This design was run with modified .lib files in place of the original ASAP7 PDK's. Gate delays, capacitances and power were changed (see the excerpt below), so these are not the results of the original ASAP7. The PDK's .lef, .gds and wire RC files are unchanged.

--- src/rtl/instr_fetch_pkg.sv ---
// Shared definitions for the fetch stage: state encoding, opcode encoding and helpers.
package instr_fetch_pkg;

    localparam int unsigned INSTR_W = 8;
    localparam int unsigned QDEPTH  = 2;

    typedef enum logic [1:0] {
        IDLE,
        FETCH,
        HALTED
    } fetch_state_t;

    typedef enum logic [INSTR_W-1:0] {
        HALT = 8'b0111_1000
    } op_code_t;

    function automatic logic is_halt(input logic [INSTR_W-1:0] op);
        return op == HALT;
    endfunction

endpackage

--- src/rtl/instr_fetch_queue.sv ---
// Two-entry instruction/PC FIFO with a registered head; flush beats push.
module instr_fetch_queue
    import instr_fetch_pkg::*;
#(
    parameter int unsigned PC_W = 10
) (
    input  logic               clk,
    input  logic               rst_n,
    input  logic               push,
    input  logic [INSTR_W-1:0] push_instr,
    input  logic [PC_W-1:0]    push_pc,
    input  logic               pop,
    input  logic               flush,
    output logic [1:0]         count,
    output logic [INSTR_W-1:0] head_instr,
    output logic [PC_W-1:0]    head_pc
);

    typedef struct packed {
        logic [INSTR_W-1:0] instr;
        logic [PC_W-1:0]    pc;
    } q_entry_t;

    q_entry_t head_q;
    q_entry_t tail_q;
    q_entry_t din;
    logic     pop_ok;

    assign din        = '{instr: push_instr, pc: push_pc};
    assign pop_ok     = pop && (count != 2'd0);
    assign head_instr = head_q.instr;
    assign head_pc    = head_q.pc;

    // Entry 0 is always the head, so the outputs come straight from a register.
    always_ff @(posedge clk or negedge rst_n) begin
        if (!rst_n) begin
            count  <= 2'd0;
            head_q <= '0;
            tail_q <= '0;
        end else if (flush) begin
            count <= 2'd0;
        end else begin
            unique case ({push, pop_ok})
                2'b10: begin
                    if (count == 2'd0) begin
                        head_q <= din;
                        count  <= 2'd1;
                    end else if (count == 2'd1) begin
                        tail_q <= din;
                        count  <= 2'd2;
                    end
                end
                2'b01: begin
                    head_q <= tail_q;
                    count  <= count - 2'd1;
                end
                2'b11: begin
                    if (count == 2'd1) begin
                        head_q <= din;
                    end else begin
                        head_q <= tail_q;
                        tail_q <= din;
                    end
                end
                default: ;
            endcase
        end
    end

endmodule

--- src/rtl/instr_fetch.sv ---
// Fetch stage: owns the PC, reads the instruction ROM under a two-credit window and
// presents bytes to decode; handles branch redirects and stops on HALT.
module instr_fetch
    import instr_fetch_pkg::*;
#(
    parameter int unsigned PC_W       = 10,
    parameter int unsigned START_ADDR = 0
) (
    input  logic               clk,
    input  logic               rst_n,
    input  logic               start,
    output logic               imem_rd,
    output logic [PC_W-1:0]    imem_addr,
    input  logic [INSTR_W-1:0] imem_data,
    output logic [INSTR_W-1:0] instr,
    output logic [PC_W-1:0]    instr_pc,
    output logic               instr_valid,
    input  logic               instr_ready,
    input  logic               br_taken,
    input  logic [PC_W-1:0]    br_target,
    output logic               busy,
    output logic               halted
);

    localparam logic [PC_W-1:0] START_PC = PC_W'(START_ADDR);

    fetch_state_t    state;
    logic [PC_W-1:0] pc;
    logic [PC_W-1:0] inflight_pc;
    logic            inflight;
    logic [1:0]      q_count;
    logic [1:0]      occupancy;
    logic            in_fetch;
    logic            pop;
    logic            redirect;
    logic            halt_pop;
    logic            kill;
    logic            issue;
    logic            push;

    assign in_fetch    = (state == FETCH);
    assign instr_valid = (q_count != 2'd0);
    assign pop         = in_fetch && instr_valid && instr_ready;
    assign redirect    = in_fetch && br_taken;
    assign halt_pop    = pop && is_halt(instr) && !br_taken;
    assign kill        = redirect || halt_pop;

    // Credits cover both buffered bytes and the read whose data lands this cycle.
    assign occupancy = q_count + {1'b0, inflight};
    assign issue     = in_fetch && !kill &&
                       ((occupancy < 2'd2) || ((occupancy == 2'd2) && pop));
    assign push      = inflight && !kill;

    assign imem_rd   = issue;
    assign imem_addr = pc;
    assign busy      = in_fetch;
    assign halted    = (state == HALTED);

    instr_fetch_queue #(
        .PC_W(PC_W)
    ) u_queue (
        .clk        (clk),
        .rst_n      (rst_n),
        .push       (push),
        .push_instr (imem_data),
        .push_pc    (inflight_pc),
        .pop        (pop),
        .flush      (kill),
        .count      (q_count),
        .head_instr (instr),
        .head_pc    (instr_pc)
    );

    always_ff @(posedge clk or negedge rst_n) begin
        if (!rst_n) begin
            state       <= IDLE;
            pc          <= START_PC;
            inflight    <= 1'b0;
            inflight_pc <= '0;
        end else begin
            inflight <= issue;
            if (issue) begin
                inflight_pc <= pc;
            end
            unique case (state)
                IDLE, HALTED: begin
                    if (start) begin
                        state <= FETCH;
                        pc    <= START_PC;
                    end
                end
                FETCH: begin
                    if (redirect) begin
                        pc <= br_target;
                    end else if (halt_pop) begin
                        state <= HALTED;
                    end else if (issue) begin
                        pc <= pc + PC_W'(1);
                    end
                end
                default: state <= IDLE;
            endcase
        end
    end

endmodule

--- config.mk ---
export PLATFORM = asap7
export DESIGN_NAME = instr_fetch
export DESIGN_NICKNAME = d
export VERILOG_FILES = /design/src/rtl/instr_fetch_pkg.sv /design/src/rtl/instr_fetch_queue.sv /design/src/rtl/instr_fetch.sv
export SDC_FILE = /design/constraint.sdc
export NUM_CORES = 1
export LEC_CHECK = 0
export ABC_AREA = 1
export BUFFER_PORTS_ARGS = -buffer_cell BUFx2_ASAP7_75t_R
export CAP_MARGIN = 20
export CELL_PAD_IN_SITES_DETAIL_PLACEMENT = 0
export CELL_PAD_IN_SITES_GLOBAL_PLACEMENT = 1
export CORE_ASPECT_RATIO = 0.5
export CORE_MARGIN = 1
export CORE_UTILIZATION = 45
export CORNER = TC
export CTS_CLUSTER_SIZE = 14
export DETAILED_ROUTE_END_ITERATION = 12
export GPL_TIMING_DRIVEN = 0
export PLACE_DENSITY = 0.85
export SLEW_MARGIN = 40
export SYNTH_ARGS = -nofsm -noshare
export SYNTH_HDL_FRONTEND = slang
export SYNTH_HIERARCHICAL = 1
export SYNTH_MINIMUM_KEEP_SIZE = 0
export SYNTH_SLANG_ARGS = --single-unit
export TC_NLDM_LIB_FILES = /design/modified/asap7sc7p5t_AO_RVT_TT_nldm_211120.lib /design/modified/asap7sc7p5t_INVBUF_RVT_TT_nldm_220122.lib /design/modified/asap7sc7p5t_OA_RVT_TT_nldm_211120.lib /design/modified/asap7sc7p5t_SIMPLE_RVT_TT_nldm_211120.lib /design/modified/asap7sc7p5t_SEQ_RVT_TT_nldm_220123.lib
--- constraint.sdc ---
# times in ps, capacitances in fF
create_clock -name clk -period 520 [get_ports clk]
set_input_delay 78 -clock clk [delete_from_list [all_inputs] [get_ports clk]]
set_output_delay 78 -clock clk [all_outputs]
set_load 3 [all_outputs]
--- asap7_excerpts/config.mk ---
# Some lines of asap7/config.mk
# A value set with ?= is a default, which the design's own settings replace.
export DONT_USE_CELLS          = *x1p*_ASAP7* *xp*_ASAP7*
export DONT_USE_CELLS          += SDF* ICG*
export IO_PLACER_H             ?= M4
export IO_PLACER_V             ?= M5
export MIN_ROUTING_LAYER       ?= M2
export MIN_CLK_ROUTING_LAYER   ?= M4
export MAX_ROUTING_LAYER       ?= M7
--- asap7_excerpts/tech.lef ---
# Some lines of asap7/lef/asap7_tech_1x_201209.lef
LAYER M1
  TYPE ROUTING ;
  DIRECTION VERTICAL ;
  PITCH 0.036 ;
  WIDTH 0.018 ;
END M1
LAYER M2
  TYPE ROUTING ;
  DIRECTION HORIZONTAL ;
  WIDTH 0.018 ;
  PITCH 0.045 0.036 ;
END M2
LAYER M3
  TYPE ROUTING ;
  DIRECTION VERTICAL ;
  PITCH 0.036 ;
  WIDTH 0.018 ;
END M3
LAYER M4
  TYPE ROUTING ;
  DIRECTION HORIZONTAL ;
  PITCH 0.048 ;
  WIDTH 0.024 ;
END M4
LAYER M5
  TYPE ROUTING ;
  DIRECTION VERTICAL ;
  PITCH 0.048 ;
  WIDTH 0.024 ;
END M5
LAYER M6
  TYPE ROUTING ;
  DIRECTION HORIZONTAL ;
  PITCH 0.064 ;
  WIDTH 0.032 ;
END M6
LAYER M7
  TYPE ROUTING ;
  DIRECTION VERTICAL ;
  PITCH 0.064 ;
  WIDTH 0.032 ;
  TYPE ROUTING ;
  DIRECTION VERTICAL ;
END M7
# Some lines of asap7/lef/asap7sc7p5t_28_R_1x_220121a.lef
SITE asap7sc7p5t
  CLASS CORE ;
  SIZE 0.054 BY 0.270 ;
END asap7sc7p5t
--- asap7_excerpts/setRC.tcl ---
# Some lines of asap7/setRC.tcl
# kohm/um and fF/um, for estimates until the routed wires are extracted.
set_layer_rc -layer M2 -resistance 4.62311E-02 -capacitance 1.84542E-01
set_layer_rc -layer M3 -resistance 3.63251E-02 -capacitance 1.53955E-01
set_layer_rc -layer M4 -resistance 2.03083E-02 -capacitance 1.89434E-01
set_layer_rc -layer M5 -resistance 1.93005E-02 -capacitance 1.71593E-01
set_layer_rc -layer M6 -resistance 1.18619E-02 -capacitance 1.76146E-01
set_layer_rc -layer M7 -resistance 1.25311E-02 -capacitance 1.47030E-01
set_wire_rc -signal -resistance 3.23151E-02 -capacitance 1.73323E-01
set_wire_rc -clock -resistance 5.13971E-02 -capacitance 1.44549E-01
--- asap7_excerpts/modified/cells.lib ---
/* Modified .lib (not the original ASAP7 values) */
/* Excerpt of the modified library that the flow read. It holds, for a selection of cell families,
   the type with the most total area after synthesis of the first run. Some cells of the worst setup
   path after synthesis of the first run are included. Delay tables are given for some arcs of that
   path, cut to the rows and columns near its slews and loads. The other tables are samples, cut to
   their first index points. All files have the units and conditions of the first. Everything else
   is left out. */
/* /design/modified/asap7sc7p5t_AO_RVT_TT_nldm_211120.lib (modified) */
library (asap7sc7p5t_AO_RVT_TT_nldm_211120) {
  delay_model : table_lookup;
  capacitive_load_unit (1,ff);
  leakage_power_unit : "1pW";
  time_unit : "1ps";
  voltage_unit : "1V";
  input_threshold_pct_fall : 50;
  input_threshold_pct_rise : 50;
  nom_voltage : 0.7;
  output_threshold_pct_fall : 50;
  output_threshold_pct_rise : 50;
  slew_lower_threshold_pct_fall : 10;
  slew_lower_threshold_pct_rise : 10;
  slew_upper_threshold_pct_fall : 90;
  slew_upper_threshold_pct_rise : 90;
  lu_table_template (delay_template_7x7_x1) {
    variable_1 : input_net_transition;
    variable_2 : total_output_net_capacitance;
  }
  power_lut_template (power_template_7x7_x1) {
    variable_1 : input_transition_time;
    variable_2 : total_output_net_capacitance;
  }
  cell (AOI21x1_ASAP7_75t_R) {
    area : 0.11664;
    leakage_power () {
      value : 191.708;
    }
    pin (Y) {
      direction : output;
      function : "(!A1 * !B) + (!A2 * !B)";
      max_capacitance : 23.04;
      timing () {
        related_pin : "A1";
        timing_sense : negative_unate;
        timing_type : combinational;
        cell_fall (delay_template_7x7_x1) {
          index_1 ("20, 40, 80");
          index_2 ("0.36, 0.72, 1.44");
          values ( \
            "5.98791, 6.76858, 8.18197", \
            "7.67288, 8.75793, 10.6602", \
            "9.87795, 11.3225, 13.8856" \
          );
        }
      }
      internal_power () {
        related_pin : "B";
        when : "(!A1 * !A2)";
        rise_power (power_template_7x7_x1) {
          index_1 ("5, 10, 20");
          index_2 ("0.36, 0.72, 1.44");
          values ( \
            "0.35512, 0.360646, 0.367388", \
            "0.347077, 0.353949, 0.360167", \
            "0.34671, 0.346625, 0.348782" \
          );
        }
      }
    }
    pin (A1) {
      direction : input;
      capacitance : 1.1459;
    }
    pin (A2) {
      direction : input;
      capacitance : 0.992188;
    }
    pin (B) {
      direction : input;
      capacitance : 1.1684;
    }
  }
}
/* /design/modified/asap7sc7p5t_INVBUF_RVT_TT_nldm_220122.lib (modified) */
library (asap7sc7p5t_INVBUF_RVT_TT_nldm_211120) {
  lu_table_template (delay_template_7x7_x1) {
    variable_1 : input_net_transition;
    variable_2 : total_output_net_capacitance;
  }
  cell (BUFx12f_ASAP7_75t_R) {
    area : 0.26244;
    leakage_power () {
      value : 949.512;
    }
    pin (Y) {
      direction : output;
      function : "A";
      max_capacitance : 368.64;
    }
    pin (A) {
      direction : input;
      capacitance : 2.13202;
    }
  }
  cell (BUFx2_ASAP7_75t_R) {
    area : 0.0729;
    pin (Y) {
      direction : output;
      function : "A";
      max_capacitance : 92.16;
      timing () {
        related_pin : "A";
        timing_sense : positive_unate;
        timing_type : combinational;
        cell_fall (delay_template_7x7_x1) {
          index_1 ("10, 20");
          index_2 ("5.76, 11.52");
          values ( \
            "20.2266, 27.0984", \
            "22.731, 29.6753" \
          );
        }
      }
    }
    pin (A) {
      direction : input;
      capacitance : 0.486194;
    }
  }
  cell (INVx1_ASAP7_75t_R) {
    area : 0.04374;
    leakage_power () {
      value : 51.1588;
    }
    pin (Y) {
      direction : output;
      function : "!A";
      max_capacitance : 46.08;
      timing () {
        related_pin : "A";
        timing_sense : negative_unate;
        timing_type : combinational;
        cell_rise (delay_template_7x7_x1) {
          index_1 ("10, 20, 40");
          index_2 ("2.88, 5.76");
          values ( \
            "11.9459, 19.8292", \
            "14.6036, 22.3957", \
            "19.4829, 27.5737" \
          );
        }
      }
    }
    pin (A) {
      direction : input;
      capacitance : 0.557935;
    }
  }
}
/* /design/modified/asap7sc7p5t_OA_RVT_TT_nldm_211120.lib (modified) */
library (asap7sc7p5t_OA_RVT_TT_nldm_211120) {
  lu_table_template (delay_template_7x7_x1) {
    variable_1 : input_net_transition;
    variable_2 : total_output_net_capacitance;
  }
  cell (OAI21x1_ASAP7_75t_R) {
    area : 0.11664;
    leakage_power () {
      value : 232.541;
    }
    pin (Y) {
      direction : output;
      function : "(!A1 * !A2) + (!B)";
      max_capacitance : 46.08;
      timing () {
        related_pin : "A1";
        timing_sense : negative_unate;
        timing_type : combinational;
        cell_rise (delay_template_7x7_x1) {
          index_1 ("5, 10");
          index_2 ("0.72, 1.44");
          values ( \
            "7.85202, 10.0179", \
            "9.00494, 11.1925" \
          );
        }
      }
    }
    pin (A1) {
      direction : input;
      capacitance : 1.27926;
    }
    pin (A2) {
      direction : input;
      capacitance : 1.09537;
    }
    pin (B) {
      direction : input;
      capacitance : 1.43829;
    }
  }
}
/* /design/modified/asap7sc7p5t_SIMPLE_RVT_TT_nldm_211120.lib (modified) */
library (asap7sc7p5t_SIMPLE_RVT_TT_nldm_211120) {
  lu_table_template (delay_template_7x7_x1) {
    variable_1 : input_net_transition;
    variable_2 : total_output_net_capacitance;
  }
  power_lut_template (power_template_7x7_x1) {
    variable_1 : input_transition_time;
    variable_2 : total_output_net_capacitance;
  }
  cell (AND3x1_ASAP7_75t_R) {
    area : 0.08748;
    leakage_power () {
      value : 108.821;
    }
    pin (Y) {
      direction : output;
      function : "(A * B * C)";
      max_capacitance : 46.08;
      timing () {
        related_pin : "A";
        timing_sense : positive_unate;
        timing_type : combinational;
        cell_rise (delay_template_7x7_x1) {
          index_1 ("20, 40, 80");
          index_2 ("1.44, 2.88, 5.76");
          values ( \
            "16.0837, 19.5707, 25.9517", \
            "18.7754, 22.3065, 28.6989", \
            "22.3376, 25.8977, 32.4173" \
          );
        }
      }
      internal_power () {
        related_pin : "C";
        rise_power (power_template_7x7_x1) {
          index_1 ("5, 10, 20");
          index_2 ("0.72, 1.44, 2.88");
          values ( \
            "0.158647, 0.165568, 0.173006", \
            "0.15343, 0.160033, 0.167516", \
            "0.145739, 0.15173, 0.155447" \
          );
        }
      }
    }
    pin (A) {
      direction : input;
      capacitance : 0.595653;
    }
    pin (B) {
      direction : input;
      capacitance : 0.558545;
    }
    pin (C) {
      direction : input;
      capacitance : 0.557813;
    }
  }
  cell (NAND2x1_ASAP7_75t_R) {
    area : 0.08748;
    leakage_power () {
      value : 112.22;
    }
    pin (Y) {
      direction : output;
      function : "(!A) + (!B)";
      max_capacitance : 46.08;
    }
    pin (A) {
      direction : input;
      capacitance : 1.19812;
    }
    pin (B) {
      direction : input;
      capacitance : 1.1983;
    }
  }
  cell (NAND2x2_ASAP7_75t_R) {
    area : 0.1458;
    pin (Y) {
      direction : output;
      function : "(!A) + (!B)";
      max_capacitance : 92.16;
      timing () {
        related_pin : "B";
        timing_sense : negative_unate;
        timing_type : combinational;
        cell_fall (delay_template_7x7_x1) {
          index_1 ("10, 20");
          index_2 ("1.44, 2.88, 5.76");
          values ( \
            "6.45852, 8.16598, 11.452", \
            "8.08603, 10.3542, 13.9473" \
          );
        }
      }
    }
    pin (A) {
      direction : input;
      capacitance : 2.32568;
    }
    pin (B) {
      direction : input;
      capacitance : 2.46782;
    }
  }
  cell (NOR2x1_ASAP7_75t_R) {
    area : 0.08748;
    leakage_power () {
      value : 125.556;
    }
    pin (Y) {
      direction : output;
      function : "(!A * !B)";
      max_capacitance : 46.08;
      timing () {
        related_pin : "A";
        timing_sense : negative_unate;
        timing_type : combinational;
        cell_rise (delay_template_7x7_x1) {
          index_1 ("5, 10");
          index_2 ("0.72, 1.44, 2.88");
          values ( \
            "7.78677, 10.1407, 14.778", \
            "9.04829, 11.4208, 16.0822" \
          );
        }
      }
    }
    pin (A) {
      direction : input;
      capacitance : 1.2517;
    }
    pin (B) {
      direction : input;
      capacitance : 1.27147;
    }
  }
  cell (TIEHIx1_ASAP7_75t_R) {
    area : 0.04374;
    leakage_power () {
      value : 1.2188;
    }
    pin (H) {
      direction : output;
      function : "1";
    }
  }
  cell (XOR2x2_ASAP7_75t_R) {
    area : 0.16038;
    leakage_power () {
      value : 265.617;
    }
    pin (Y) {
      direction : output;
      function : "(A * !B) + (!A * B)";
      max_capacitance : 92.16;
      timing () {
        related_pin : "A";
        timing_sense : positive_unate;
        timing_type : combinational;
        when : "!B";
        cell_rise (delay_template_7x7_x1) {
          index_1 ("5, 10, 20");
          index_2 ("1.44, 2.88, 5.76");
          values ( \
            "19.0378, 22.2665, 27.8", \
            "20.0348, 23.2613, 28.7947", \
            "21.8833, 25.0948, 30.6089" \
          );
        }
      }
    }
    pin (A) {
      direction : input;
      capacitance : 1.23392;
    }
    pin (B) {
      direction : input;
      capacitance : 1.30252;
    }
  }
}
/* /design/modified/asap7sc7p5t_SEQ_RVT_TT_nldm_220123.lib (modified) */
library (asap7sc7p5t_SEQ_RVT_TT_nldm_220123) {
  lu_table_template (delay_template_7x7) {
    variable_1 : input_net_transition;
    variable_2 : total_output_net_capacitance;
  }
  power_lut_template (passive_power_template_7x1) {
    variable_1 : input_transition_time;
  }
  cell (DFFASRHQNx1_ASAP7_75t_R) {
    area : 0.37908;
    leakage_power () {
      value : 282.784;
    }
    pin (QN) {
      direction : output;
      function : "IQN";
      max_capacitance : 46.08;
      timing () {
        related_pin : "CLK";
        timing_sense : non_unate;
        timing_type : rising_edge;
        cell_rise (delay_template_7x7) {
          index_1 ("5, 10");
          index_2 ("0.72, 1.44");
          values ( \
            "30.2587, 33.3188", \
            "31.2763, 34.3354" \
          );
        }
      }
    }
    pin (CLK) {
      direction : input;
      capacitance : 0.523076;
      internal_power () {
        when : "(!D * !RESETN * !SETN * !QN)";
        rise_power (passive_power_template_7x1) {
          index_1 ("5, 10");
          values ( \
            "0.283035, 0.279954" \
          );
        }
      }
    }
    pin (D) {
      direction : input;
      capacitance : 0.634697;
    }
    pin (RESETN) {
      direction : input;
      capacitance : 0.835963;
    }
    pin (SETN) {
      direction : input;
      capacitance : 1.21978;
    }
    ff (IQN,IQNN) {
      clear : "!SETN";
      clocked_on : "CLK";
      next_state : "!D";
      preset : "!RESETN";
    }
  }
}
Results with the modified .lib:
* Word-level counts from Yosys, hierarchy flattened
Index checks and enable logic that the tools add are counted.
Word-level totals: register bits 61, bits of input ports 23, word-level logic and storage cells 77
Cells by class: $add $sub $neg 3, magnitude comparators 1, eq/ne operators 17, mux-type cells 19, bitwise logic cells 1, reduce and logical (&&, ||, !) cells 27
Operators by type and width (number):
- 2-to-1 mux 18 bit | 4
- one-hot mux 18 bit (3 select lines) | 1
- 2-to-1 mux 10 bit | 4
- one-hot mux 18 bit (2 select lines) | 1
- one-hot mux 10 bit (2 select lines) | 1
- 2-to-1 mux 2 bit | 6
- adder 10 x 1 -> 10 bit, second input constant | 1
- logical AND 1 bit | 10
- equality test 2 bit, second input constant | 4
- equality test 8 x 7 -> 1 bit, second input constant | 1
- != test 2 bit, second input constant | 4
- one-hot mux 2 bit (2 select lines) | 2
- AND reduction 4 bit | 2
- equality test 2 x 1 -> 1 bit, second input constant | 3
- AND reduction 3 bit | 2
- nonzero test 2 bit | 3
- nonzero test 3 bit | 2
- zero test 2 bit | 2
- != test 2 x 1 -> 1 bit, second input constant | 2
- != test 4 x 2 -> 1 bit, second input constant | 1
- != test 3 x 1 -> 1 bit, second input constant | 1
- != test 3 bit, second input constant | 1
- adder 2 x 1 -> 2 bit | 1
- zero test 1 bit | 2
- 6 further kinds | 7

* Logic depth before layout (Yosys ltp)
Gate-level depths: netlist of the first run.
depth after elaboration 13, mapped depth 17, gate-level depth less buffers 13

* Hierarchy
The synthesis of the first run kept the hierarchy.
Modules (own cells, without submodules):
- instr_fetch_queue | instances 1, cells each 372, area an instance 45.869 um^2, sequential area each 14.405 um^2
- instr_fetch | instances 1, cells each 176, area an instance 22.380 um^2, sequential area each 8.719 um^2

* Worst setup path before layout of the first run
No wires, ideal clock.
path type register to register, from register u_queue.count[0], to register u_queue/tail_q[17] (netlist name), setup time 10.9 ps, arrival time 246.4 ps, data required time 509.1 ps, slack 262.7 ps, cell stages (with the launch flop) 17, path buffers 4, period minus slack after synthesis 257.3 ps, path through DFFASRHQNx1 -> BUFx6f -> INVx1 -> BUFx3 -> INVx1 -> AOI21x1 -> AND2x4 -> AND3x4 -> INVx3 -> BUFx2 -> AND3x1 -> INVx1 -> AOI21x1 -> NAND2x2 -> BUFx2 -> AND2x2 -> AOI21x1
Between the ends: longest elaborated chain between the ends 11, elaborated cells between the ends (all ways) 21
RTL lines:
- from (decl) | line instr_fetch_queue.sv:14 | output logic [1:0] count,
- from (signal assigned) | line instr_fetch_queue.sv:55 | count <= count - 2'd1;
- nonzero test 2 bit * | line instr_fetch.sv:42 | assign instr_valid = (q_count != 2'd0);
- logical AND 1 bit * (2 in series) | line instr_fetch.sv:43 | assign pop = in_fetch && instr_valid && instr_ready;
- named net pop | line instr_fetch.sv:34 | logic pop;
- logical AND 1 bit * (2 in series) | line instr_fetch.sv:45 | assign halt_pop = pop && is_halt(instr) && !br_taken;
- logical OR 1 bit * | line instr_fetch.sv:46 | assign kill = redirect || halt_pop;
- zero test 1 bit * | line instr_fetch.sv:52 | assign push = inflight && !kill;
- logical AND 1 bit * | line instr_fetch.sv:52
- named net push | line instr_fetch.sv:39 | logic push;
- equality test 2 bit | line instr_fetch_queue.sv:43 | unique case ({push, pop_ok})
- != test 2 bit (no source line) or nonzero test 2 bit (tied branches)
- AND reduction 4 bit (no source line)
- to (signal assigned) | line instr_fetch_queue.sv:49 | tail_q <= din;
- to (signal assigned) | line instr_fetch_queue.sv:62 | tail_q <= din;
- to (decl) | line instr_fetch_queue.sv:25 | q_entry_t tail_q;
The timed path passes the listed nets; every way through them passes the cells marked *. The select of a mux whose other input is x is not followed. A chain may end at the register's enable or synchronous reset.

* Worst setup path in the final report of the first run
from register u_queue.count[0], to output port imem_rd
Between the ends: longest elaborated chain between the ends 9, elaborated cells between the ends (all ways) 14
RTL lines:
- nonzero test 2 bit * | line instr_fetch.sv:42
- logical AND 1 bit * (2 in series) | line instr_fetch.sv:43
- named net pop | line instr_fetch.sv:34
- logical AND 1 bit (2 in series) | line instr_fetch.sv:45
- logical OR 1 bit | line instr_fetch.sv:46
- zero test 1 bit | line instr_fetch.sv:50 | assign issue = in_fetch && !kill &&
- logical AND 1 bit | line instr_fetch.sv:50
- logical AND 1 bit * | line instr_fetch.sv:50
- to (decl) | line instr_fetch.sv:12 | output logic imem_rd,
The timed path passes the listed nets; every way through them passes the cells marked *.

* The excerpt's cells in the synthesized netlist of the first run
Instances and area:
- DFFASRHQNx1 | number 61, total area 23.124 um^2
- AOI21x1 | number 110, total area 12.830 um^2
- AND3x1 | number 64, total area 5.599 um^2
- INVx1 | number 88, total area 3.849 um^2
- NAND2x1 | number 26, total area 2.274 um^2
- BUFx12f | number 6, total area 1.575 um^2
- OAI21x1 | number 13, total area 1.516 um^2
- BUFx2 | number 16, total area 1.166 um^2
- NOR2x1 | number 9, total area 0.787 um^2
- XOR2x2 | number 4, total area 0.642 um^2
- NAND2x2 | number 3, total area 0.437 um^2
- TIEHIx1 | number 2, total area 0.087 um^2
- types not in the excerpt (18) | number 146, total area 14.361 um^2
- total | number 548, total area 68.249 um^2

* Cell delays on the worst setup path before layout of the first run
No wires, ideal clock.
Start of the path: path type register to register, launch clock arrival 0.0 ps
Arc by arc:
- DFFASRHQNx1 | pins CLK -> QN, transitions rise -> rise, input slew 0.0 ps, load 1.09 fF, cell delay 30.8 ps, output arrival 30.8 ps
- BUFx6f | pins A -> Y, transitions rise -> rise, input slew 13.5 ps, load 7.10 fF, cell delay 14.9 ps, output arrival 45.7 ps
- INVx1 | pins A -> Y, transitions rise -> fall, input slew 10.5 ps, load 2.26 fF, cell delay 9.0 ps, output arrival 54.7 ps
- BUFx3 | pins A -> Y, transitions fall -> fall, input slew 12.0 ps, load 8.16 fF, cell delay 19.8 ps, output arrival 74.4 ps
- INVx1 | pins A -> Y, transitions fall -> rise, input slew 16.1 ps, load 3.53 fF, cell delay 15.3 ps, output arrival 89.7 ps
- AOI21x1 | pins A1 -> Y, transitions rise -> fall, input slew 23.4 ps, load 1.00 fF, cell delay 7.7 ps, output arrival 97.4 ps
- AND2x4 | pins B -> Y, transitions fall -> fall, input slew 8.5 ps, load 1.84 fF, cell delay 9.9 ps, output arrival 107.3 ps
- AND3x4 | pins B -> Y, transitions fall -> fall, input slew 4.4 ps, load 2.77 fF, cell delay 13.7 ps, output arrival 121.0 ps
- INVx3 | pins A -> Y, transitions fall -> rise, input slew 6.4 ps, load 3.86 fF, cell delay 6.6 ps, output arrival 127.5 ps
- BUFx2 | pins A -> Y, transitions rise -> rise, input slew 9.3 ps, load 5.76 fF, cell delay 20.0 ps, output arrival 147.5 ps
- AND3x1 | pins A -> Y, transitions rise -> rise, input slew 20.5 ps, load 3.29 fF, cell delay 20.5 ps, output arrival 168.0 ps
- INVx1 | pins A -> Y, transitions rise -> fall, input slew 18.5 ps, load 1.70 fF, cell delay 9.5 ps, output arrival 177.6 ps
- AOI21x1 | pins B -> Y, transitions fall -> rise, input slew 10.8 ps, load 2.47 fF, cell delay 10.5 ps, output arrival 188.0 ps
- NAND2x2 | pins B -> Y, transitions rise -> fall, input slew 15.6 ps, load 4.73 fF, cell delay 11.6 ps, output arrival 199.6 ps
- BUFx2 | pins A -> Y, transitions fall -> fall, input slew 15.2 ps, load 10.39 fF, cell delay 27.1 ps, output arrival 226.7 ps
- AND2x2 | pins B -> Y, transitions fall -> fall, input slew 27.5 ps, load 1.17 fF, cell delay 14.2 ps, output arrival 240.9 ps
- AOI21x1 | pins B -> Y, transitions fall -> rise, input slew 5.1 ps, load 0.63 fF, cell delay 5.5 ps, output arrival 246.4 ps
End of the path: arrival time 246.4 ps, data required time 509.1 ps, slack 262.7 ps

Results with the modified .lib:
==> results, run 1 <==
- During synthesis, Yosys emitted a total of 33 warnings.
- The total of flip-flops plus latches after synthesis is 61.
- The switching power as a share of total power is around two fifths.
- STA classifies the critical path startpoint as a flip-flop.
- For the worst-skew pair, the clock arrives at the later sink with an insertion delay of 44 ps.
- The routability-driven placement congestion ratio is 0.572.
- Clock-pin slew was measured on the worst setup and hold paths at 17 ps.
- The final routed DRC violation total is 0.
- In the finished design, the share of the clock period the worst path needs comes to 62.8%.
- The slew at the pin closest to its max-slew limit is 50.4 ps.
- Summed over all layers, the routed wires come to 1510 µm.
- The sequential fraction of the synthesis area is 33.9%.
- The biggest fanout along the worst timing path is 13.
- The required time of the worst setup path is 442 ps.
- For this design, the sink count on the clock tree is 61.
- The number of buffers added on ports is 54.
- The post-synth design cell area is 68.2 µm².
- Of the total power, combinational logic draws 66.1%.
- The maximum ir drop on the vdd rail is approximately 2800 µV.
- The number of setup buffers added after CTS is 0.
- STA classifies the critical path endpoint as a primary output.
- The signed area change from the synthesized netlist to the final layout is 15.3%.
- The core area is approximately 150 µm².
- Registers take 23.1 µm².
- The standard cell with the maximum stage delay on the critical path is DFFASRHQNx1.
- The cell-internal power is 708 µW.
- The portion of total power attributed to sequential cells is 24.2%.
- On the worst path, the slowest cell contributes a delay of about 35 ps.
- The boundary pin count is 55.
- After routing the design area is 78.7 µm².
- Summed over all nets, the half-perimeter wirelength after detailed placement is 1110 µm.
- No sink is reached through more buffers than the 2 on the longest clock path.
- In this run, the number of DRC markers left after iteration 0 of detailed routing was 91.
- The area of the multi-input gates is roughly 36 µm².
- Synthesis produced a netlist whose cell count is 548.
- Cells with a size suffix above 1 make up 27.6% of the layout.
- In this run the tightest slew margin relative to its limit is 84.2%.
- The kind of cell with the highest combined delay along the critical path is buffers and inverters.
- The flow ran to the end, and the final reports show no timing, DRC or antenna violations.
- The category of the critical setup timing path is flip-flop to primary output.
- For the final routed database, the setup TNS stands at 0 ps.
- The count of final max-slew check failures is 0.
- TritonCTS built the clock tree.
- The first detailed-routing pass took 3 iterations.
- Setup slack closes at 193 ps.
- At the end of the flow, the number of nets in the layout was 697.
- The initial utilization of the core area, before any placement, comes to ~47%.
- The number of antenna diodes in the final layout is 0.
- The number of distinct library cell variants in the gate-level netlist after synthesis is 30.
- Setup repair after global routing left no endpoint under its margin.
- The buffering stage count on the worst path with inverters included is 8.
- The final number of hold-violating endpoints is 0.
- The tool flagged a number of max-cap violations equal to 0.
- Summing all placed instances gives a cell area of about 77 µm².
- The number of global-route vias before repair came to around 4,700.
- The average cell area after synthesis is roughly 0.12 µm².
- Among the stages of the critical path, the cell type that occurs most often is INVx1.
- The net switching power of the design is 467 µW.
- The tree is rooted in a BUFx4.
- The reg-to-reg critical path startpoint is u_queue/count[0].
- Walking the worst path, the cells encountered are BUFx6f, INVx1, BUFx3, INVx1, AOI21x1, AND2x4, AND3x4, INVx3, NAND2x1, BUFx2, INVx1, BUFx2.
- The tightest min-delay check is of the input pin to async pin type.
- The y dimension of the die is 10.7 µm.
- In this run the remaining antenna-violating nets after routing total 0.
- Using the TritonRoute via totals, the vias-per-cell ratio works out to 6.90.
- Of the total power, the clock network draws 9.7%.
- The detailed-route via count is 5,104.
- The number of buffers added by the clock tree synthesis step is 9.
- Fill cells in the final layout number a little over 800.
- CTS built an H-tree with a depth of 3.
- Before CTS, the worst setup slack after placement is between 200 and 250 ps.
- Entering global routing, the biggest net connects 62 pins.
- The post-layout minimum cycle time is 327 ps.
- The die covers 208 µm².
- The most critical setup path has its startpoint at u_queue/count[0].
- The number of buffers added to fix hold violations after cts is 0.
- The total overflow reported by the global router is 0.
- Dividing the detail-routed wire length by the instance count gives approximately 2.0 µm.
- Between clock sinks in the finished design, the worst skew comes to 4.17 ps.
- The count of instances resized after the clock tree is built is 0.
- The arrival time at the worst endpoint is about 250 ps.
- The die is 19.4 µm wide.
- Summed over all cells, the static leakage comes to 0.0730 µW.
- The power density of the placed cells is between 10,000 and 15,000 mW/mm².
- The overall routing resource usage is 9.21%.
- Setup violations remaining at the end of the flow were counted as 0.
- The first-pass GRT wire length is 2370 µm.
- The floorplan has 31 rows.
- Based on the critical path, the design can be clocked at up to ~3000 MHz.
state kept, by name, indices dropped and copies added, names as in the netlist:
signal	count
u_queue/tail_q	18
imem_addr	10
inflight_pc	10
u_queue/head_pc	10
u_queue/head_instr	8
state	2
u_queue/count	2
inflight	1
cell type report:
type / count / share of cell area, %
Buffer: 37 / 5.56
Clock buffer: 12 / 1.56
Clock inverter: 3 / 0.259
Inverter: 96 / 5.69
Multi-Input combinational cell: 352 / 46.0
Sequential cell: 61 / 29.4
Tap cell: 62 / 2.30
Tie cell: 61 / 3.39
Timing Repair Buffer: 56 / 5.84
Yosys cell counts:
library cell  number  area [µm²]
AOI21x1          110        12.8
INVx1             88        3.85
AND3x1            64        5.60
DFFASRHQNx1       61        23.1
AND2x2            51        4.46
AO21x1            45        3.94
NAND2x1           26        2.27
BUFx2             16        1.17
OAI21x1           13        1.52
AOI22x1           10        1.46
NOR2x1             9       0.787
BUFx3              8       0.700
BUFx12f            6        1.57
INVx3              5       0.365
AO21x2             4       0.408
BUFx6f             4       0.583
OA21x2             4       0.408
XOR2x2             4       0.642
BUFx4f             3       0.350
NAND2x2            3       0.437
AND2x4             2       0.292
AOI211x1           2       0.350
INVx2              2       0.117
TIEHIx1            2      0.0875
AND3x4             1       0.204
AND4x1             1       0.102
AO22x1             1       0.131
AO31x2             1       0.233
INVx8              1       0.146
OA211x2            1       0.117
power groups by stage:
| stage | Sequential (µW) | Clock [µW] | Combinational, µW |
|---|---|---|---|
| after detailed placement | 288 | 0 | 774 |
| after global placement | 288 | 0 | 768 |
| final | 285 | 114 | 777 |
| after floorplan | 282 | 0 | 664 |
| after CTS | 285 | 115 | 775 |
| after global routing | 288 | 120 | 806 |
cells in the final DEF (no fill, tap or decap), types with 2 or more instances in the layout:
cell / n
OA21x2: 4
AOI211x1: 2
BUFx12f: 6
BUFx6f: 4
AND2x2: 51
INVx1: 88
BUFx16f: 2
BUFx4: 12
AOI22x1: 10
AO21x2: 4
NOR2x1: 9
NAND2x2: 3
BUFx2: 69
BUFx4f: 3
AOI21x1: 110
OAI21x1: 13
AND3x1: 64
AO21x1: 45
AND2x4: 2
TIEHIx1: 61
INVx2: 3
INVx3: 7
NAND2x1: 26
BUFx3: 9
XOR2x2: 4
DFFASRHQNx1: 61
per-layer routing:
metal | routed length, µm | vias to the layer above | share of wire, % | GRT usage, %
M1 | - | 1975 | - | -
M2 | 647 | 2805 | 43 | 22.3
M3 | 694 | 291 | 46 | 17.8
M4 | 146 | 33 | 9.6 | 3.01
M5 | 24 | 0 | 1.6 | 1.58
M6 | 0 | 0 | 0 | 0
M7 | 0 | - | 0 | 0
kinds of logic after synthesis:
| family | share of synthesized area (%) |
|---|---|
| compound gates | 31.3 |
| buf+inv | 13.0 |
| xor+xnor | 0.940 |
| flops | 33.9 |
| other cells | 0.128 |
| simple gates | 20.7 |
metrics by stage:
stage               hold WS (ps)  power (µW)  util, %  std cells
global route                27.3        1210     54.0        740
CTS                         38.2        1180     53.6        738
finish                      29.5        1180     54.0        740
floorplan                   37.4         946        -        607
global placement            38.1        1060     52.6        723
detailed placement          38.3        1060     52.6        723
worst paths after layout:
path | to | slack, ps | cells past startpoint
max | imem_rd | 193 | 12
min | imem_addr[8] | 30 | 1
max reg2reg | u_queue/head_pc[6] | 227 | 17
min reg2reg | u_queue/tail_q[0] | 38 | 2
max in group asynchronous | u_queue/tail_q[17] | 426 | 3
min in group clk | u_queue/tail_q[0] | 38 | 2
Note: power is estimated with default switching activity, not from simulation.
==> run 2: changes to the inputs <==
Clock period 520 ps to 330 ps, I/O delays scaled along.
Results with the modified .lib:
==> run 2 against run 1 <==
Non-clock buffer count increased by 1. Routed wire length decreased by 0.20%. Register-to-register slack worse by 190 ps. Highest routed layer unchanged. Utilization is 0.050 points higher.
==> results, run 2 (same netlist as run 1, synthesis figures left out) <==
- The longest clock path from root to sink contains 2 buffers.
- The relative slew slack is 84.0%.
- The core utilization of the finished layout is 54.1%.
- The critical path's top delay family is buffers and inverters.
- The number of global-route vias before repair is 4,726.
- The slew at the pin closest to its max-slew limit is 51.1 ps.
- The maximum ir drop on the vdd rail is ~4400 µV.
- In this run the number of H-tree levels came out at 3.
- In this run the worst path has a maximum fanout of 13.
- After detailed routing, the number of vias per cell comes to 6.88.
- In this run the clock root is driven by a BUFx4.
- Summed over all layers, the routed wires come to 1510 µm.
- The pre-antenna-repair detailed-routing pass consisted of 3 iterations.
- 0 antenna diodes ended up in the layout.
- The overall routing resource usage is 9.21%.
- The final number of hold-violating endpoints was 0.
- The area enclosed by the die boundary is 208 µm².
- TritonCTS built the clock tree.
- Hold repair after CTS inserted 0 buffers.
- The count of instances resized after the clock tree is built is 0.
- Once detail routing completed, the nets flagged for antenna violations numbered 0.
- Clock-pin slew was measured on the worst setup and hold paths at 17 ps.
- The routability-driven placement congestion ratio is roughly 0.57.
- The signed area change from the synthesized netlist to the final layout is 15.4%.
- Global routing finished with a remaining overflow of 0.
- The number of buffers added by the clock tree synthesis step is 9.
- The floorplan row count is 31.
- The net count of the finished layout is 698.
- The count of final max-slew check failures came to 0.
- Once the floorplan was initialized, standard cells occupied 46.9% of the core.
- The fraction of final layout cells with drive strength greater than 1 is between 20% and 30%.
- Counting stages on the worst path, the most repeated cell is INVx1.
- The signal on the critical path passes through BUFx6f, INVx1, BUFx3, INVx1, AOI21x1, AND2x4, AND3x4, INVx3, NAND2x1, BUFx2, INVx1, BUFx2.
- The die span in x is 19.4 µm.
- For this design the top-level I/O count stands at 55.
- The required time of the worst setup path is 281 ps.
- The maximum clock frequency is 3350 MHz.
- The clock latency on the worst-skew pair is about 44 ps.
- Summed over all failing endpoints, the final setup total negative slack is 0 ps.
- The library cells used most frequently in the layout, excluding fill and tap cells, are 110 x AOI21x1, 88 x INVx1, 70 x BUFx2, 64 x AND3x1.
- The flow ran to the end, and the final reports show no timing, DRC or antenna violations.
- Setup repair after global routing left no endpoint under its margin.
- Max-cap violations in this run came to 0.
- The register bank with the most flops is u_queue/tail_q.
- The worst path needs 298 ps of the cycle, external delays included.
- The first global-routing pass estimated between 2000 and 2500 µm of wire.
- After detailed routing, the average wire length per cell comes to 2.04 µm.
- The count of final setup violators is 0.
- The HPWL after detailed placement is 1110 µm.
- In this design, the stage delay of the slowest critical-path cell is 35 ps.
- The leakage power is ~0.073 µW.
- The core area is 146 µm².
- The y dimension of the die is 10.7 µm.
- The largest individual stage delay along the critical path comes from the cell DFFASRHQNx1.
- The largest net degree at the start of global routing is 62.
- The tightest min-delay check is of the input pin to async pin type.
- Dividing the final minimum period by the clock period gives about 90%.
- The most common library cell in the layout ignoring fill and taps is AOI21x1.
- The number of buffers and inverters on the critical path is 8.
- The number of buffers added on ports is 54.
- The setup path with the least slack is of type flip-flop to primary output.
- The register with the most flip-flops in the layout has 18 of them.
- The clock skew after layout is 4.16 ps.
- The worst setup path is captured at a primary output.
- In this run the post-CTS setup repair buffer count came out at 0.
- After the first detailed-routing iteration, the DRC count stood at 88.
- The worst setup path is launched from a flip-flop.
- The arrival time at the worst endpoint is roughly 250 ps.
- For this run, design rule violations remaining after detail routing come to 0.
- The total clock sinks is 61.
- For this design the ratio of total power to cell area is 23,500 mW/mm².
- The detailed-route via count is 5,100.
[run 2: changes by cell type in the layout (fill, tap and decap cells not counted)]
cell   delta
BUFx2     +1
[run 2: power by group]
part           switching (µW)  internal [µW]  leakage, µW
combinational             593            632       0.0602
sequential               59.2            389       0.0110
clock                    84.5           94.9      0.00187
[run 2: layout make-up]
cell class | count | area, µm²
buffer | 37 | 4.37
clock buffer | 12 | 1.22
clock inverter | 3 | 0.204
fill | 816 | 66.8
inverter | 96 | 4.48
multi-input combinational | 352 | 36.2
sequential | 61 | 23.1
tap | 62 | 1.81
tie | 61 | 2.67
timing repair buffer | 57 | 4.67
[run 2: path summary, 6_finish.rpt]
| check | startpoint | endpoint | slack (ps) | cells after the start |
|---|---|---|---|---|
| hold / removal | rst_n | imem_addr[8] | 11 | 2 |
| setup / recovery | u_queue/count[0] | imem_rd | 32 | 12 |
| setup reg to reg | u_queue/count[0] | u_queue/tail_q[9] | 38 | 16 |
| hold reg to reg | u_queue/tail_q[0] | u_queue/tail_q[0] | 38 | 2 |
| min in group clk | br_target[7] | imem_addr[7] | 18 | 3 |
| max in group asynchronous | rst_n | u_queue/tail_q[17] | 255 | 4 |
[run 2: metrics by stage]
step	hold slack [ps]	setup WS (ps)	area [µm²]	power, µW	instances
after floorplan	37.0	72.7	70.8	1490	607
after global placement	38.1	46.8	76.6	1660	723
after detailed placement	38.3	44.0	76.6	1670	723
after CTS	18.1	32.0	78.0	1850	738
after global routing	9.38	19.3	78.7	1910	741
final	11.5	31.6	78.7	1850	741
[run 2: worst reg2reg max path, stage by stage (launching register included)]
cell	delay (ps)
DFFASRHQNx1	34
BUFx6f	15
INVx1	11
BUFx3	23
INVx1	19
AOI21x1	8
AND2x4	10
AND3x4	14
INVx3	8
BUFx2	22
AND3x1	24
INVx1	12
AOI21x1	12
NAND2x2	14
BUFx2	33
AND2x2	17
AOI21x1	6
[run 2: metal layers]
metal  vias to the layer above  GRT usage, %  wire length, µm
M7                           -             0                0
M6                           0             0                0
M5                           0          1.58               23
M4                          33          3.01              136
M3                         267          17.8              692
M2                        2823          22.3              658
M1                        1977             -                -
==> run 3: changes to the inputs <==
Settings changed: PLACE_DENSITY 0.85 to 0.9.
Results with the modified .lib:
==> run 3 against run 2 <==
Clock power decreased by 12%. Largest power group unchanged. Power decreased by 1.5%. Combinational power about the same. Die area unchanged. Cell area decreased by 1.2%. Count of clock-buffer cells in the layout decreased by 3. Fmax increased by 0.63%. First-iteration DRC count decreased by 5.7%. Sequential cell count unchanged. Setup slack improved by 1.9 ps. Largest cell class unchanged. Highest routed layer unchanged. Critical endpoint unchanged.
==> results, run 3 (same netlist as run 1, synthesis figures left out) <==
- Data on the critical path is required at its endpoint by 281 ps.
- The starting density of the core is 46.9%.
- For this design, the sink count on the clock tree is 61.
- The path class of the tightest hold or removal check is input pin to flip-flop.
- Based on the critical path, the design can be clocked at up to ~3400 MHz.
- At the pin with the least slew margin, the transition time is roughly 180 ps.
- The total detailed-routing wirelength is 1480 µm.
- Setup repair after global routing left no endpoint under its margin.
- The worst setup path is of the flip-flop to primary output kind.
- The CTS H-tree depth is 3.
- In this run the static leakage power is around 0.071 µW.
- Post-CTS repair changed the size of 0 cells.
- The register bank with the most flops is u_queue/tail_q.
- The launching element type of the critical path is a flip-flop.
- TritonCTS built the clock tree.
- The relative slew slack is 45.3%.
- The die span in x is 19.4 µm.
- The worst-case IR drop observed on VDD is approximately 6400 µV.
- The number of setup buffers added after CTS is 0.
- After the last flow step, the layout net total stands at 695.
- The number of global-route vias before repair is 4,763.
- The y dimension of the die is 10.7 µm.
- At the end of routability-driven placement, the weighted congestion stood at about 0.56.
- The fraction of final layout cells with drive strength greater than 1 is between 20% and 30%.
- After routing, the total negative slack on setup checks comes to 0 ps.
- The first detailed-routing pass ran for 3 iterations.
- The count of final max-slew check failures is 0.
- Pin placement for this block handled 55 I/O pins.
- The final routed DRC violation total is 0.
- The run finished with clean final reports.
- The detailed placement HPWL is ~1100 µm.
- The first global-routing pass estimated 2370 µm of wire.
- After layout, the worst path uses 89.9% of the clock period.
- The clock skew after layout is 3.53 ps.
- For this run, the total global-route usage over all layers was measured as a little under a tenth.
- The arrival time at the worst endpoint is 247 ps.
- For the finished layout, the period the worst path requires is between 200 and 300 ps.
- The number of clock buffers added by TritonCTS is 9.
- Dividing total power by cell area gives a power density of 23,500 mW/mm².
- The detailed-route vias per instance is 7.04.
- The number of antenna cells inserted is 0.
- Input and output buffers added on the ports amount to 54.
- Relative to the synthesized area, the layout overhead comes to 14.0%.
- The register with the most flip-flops in the layout has 18 of them.
- The worst slack at placement is 45.9 ps.
- The die covers 208 µm².
- CTS placed an instance of BUFx4 at the clock tree root.
- After floorplanning, the core was divided into 31 placement rows.
- The number of max-cap violations is 0.
- The tightest hold path in the finished design has a slack of 18.9 ps.
- For this block, the via count after detailed routing is 5,189.
- The core area is 146 µm².
- The largest net degree at the start of global routing is 62.
- Clock latency on the worst-skew pair, taken at its later pin, is 44 ps.
- The clock transition at the registers of the reported paths is approximately 16 ps.
- The detail-routed net length per standard cell is 2.01 µm.
- The library cells used most frequently in the layout, excluding fill and tap cells, are 110 x AOI21x1, 88 x INVx1, 69 x BUFx2, 64 x AND3x1.
- The clock passes through at most 2 buffers.
- For this block, the initial DRC count from the detailed router was 83.
- The total overflow reported by the global router is 0.
- The detail route stage leaves a number of antenna-violating nets equal to 0.
- The number of buffers added to fix hold violations after cts is 0.
- The count of final setup violators is 0.
- Setup slack closes at 33.5 ps.
- The library cell used most frequently in the layout, excluding fill and tap cells, is AOI21x1.
- The final number of hold-violating endpoints is 0.
- The worst setup path is captured at a primary output.
- The biggest fanout along the worst timing path is 13.
## run 3: cell count changes in the layout (fill, tap and decap cells not counted), sizes merged
| cell | change |
|---|---|
| BUF | -6 |
| INV | +2 |
## run 3: layout make-up
cell class              instances  area, µm²
inverters                      96       4.48
repair buffers                 54       3.95
clock inverters                 5      0.306
flip-flops and latches         61       23.1
clock buffers                   9      0.919
well taps                      62       1.81
plain buffers                  37       4.37
fillers                       836       67.7
tie cells                      61       2.67
multi-input cells             352       36.2
## run 3: path summary, 6_finish.rpt
check / startpoint / endpoint / slack [ps] / cells past startpoint
min in group asynchronous: rst_n / imem_addr[1] / 32 / 1
setup / recovery: u_queue/count[0] / imem_rd / 33 / 12
hold reg to reg: u_queue/tail_q[15] / u_queue/tail_q[15] / 38 / 2
max in group asynchronous: rst_n / u_queue/head_instr[1] / 253 / 1
setup reg to reg: u_queue/count[0] / u_queue/tail_q[17] / 41 / 16
hold / removal: br_target[7] / imem_addr[7] / 19 / 3
## run 3: metrics by stage
stage / cell area [µm²] / instances / util (%) / power, µW
after floorplan: 70.8 / 607 / - / 1490
after global placement: 76.6 / 723 / 52.6 / 1660
after detailed placement: 76.6 / 723 / 52.6 / 1670
after CTS: 77.8 / 737 / 53.5 / 1830
after global routing: 77.8 / 737 / 53.5 / 1880
final: 77.8 / 737 / 53.5 / 1820
## run 3: power by group
part | leakage, µW | switching [µW] | internal (µW)
Sequential | 0.0110 | 58.4 | 390
Combinational | 0.0589 | 589 | 629
Clock | 0.00153 | 83.7 | 74.5
## run 3: worst max-delay path, cell delays in order, from the launching register on
cell and delay (ps):
DFFASRHQNx1 35, BUFx6f 16, INVx1 11, BUFx3 23, INVx1 16, AOI21x1 8
AND2x4 10, AND3x4 15, INVx3 7, NAND2x1 9, BUFx2 22, INVx1 11
BUFx2 17
## run 3: metal layers
layer | GRT usage [%] | up-vias | wire length [µm]
M6 | 0 | 0 | 0
M7 | 0 | - | 0
M3 | 17.7 | 305 | 684
M2 | 21.1 | 2876 | 613
M1 | - | 1970 | -
M4 | 3.16 | 38 | 152
M5 | 2.05 | 0 | 31
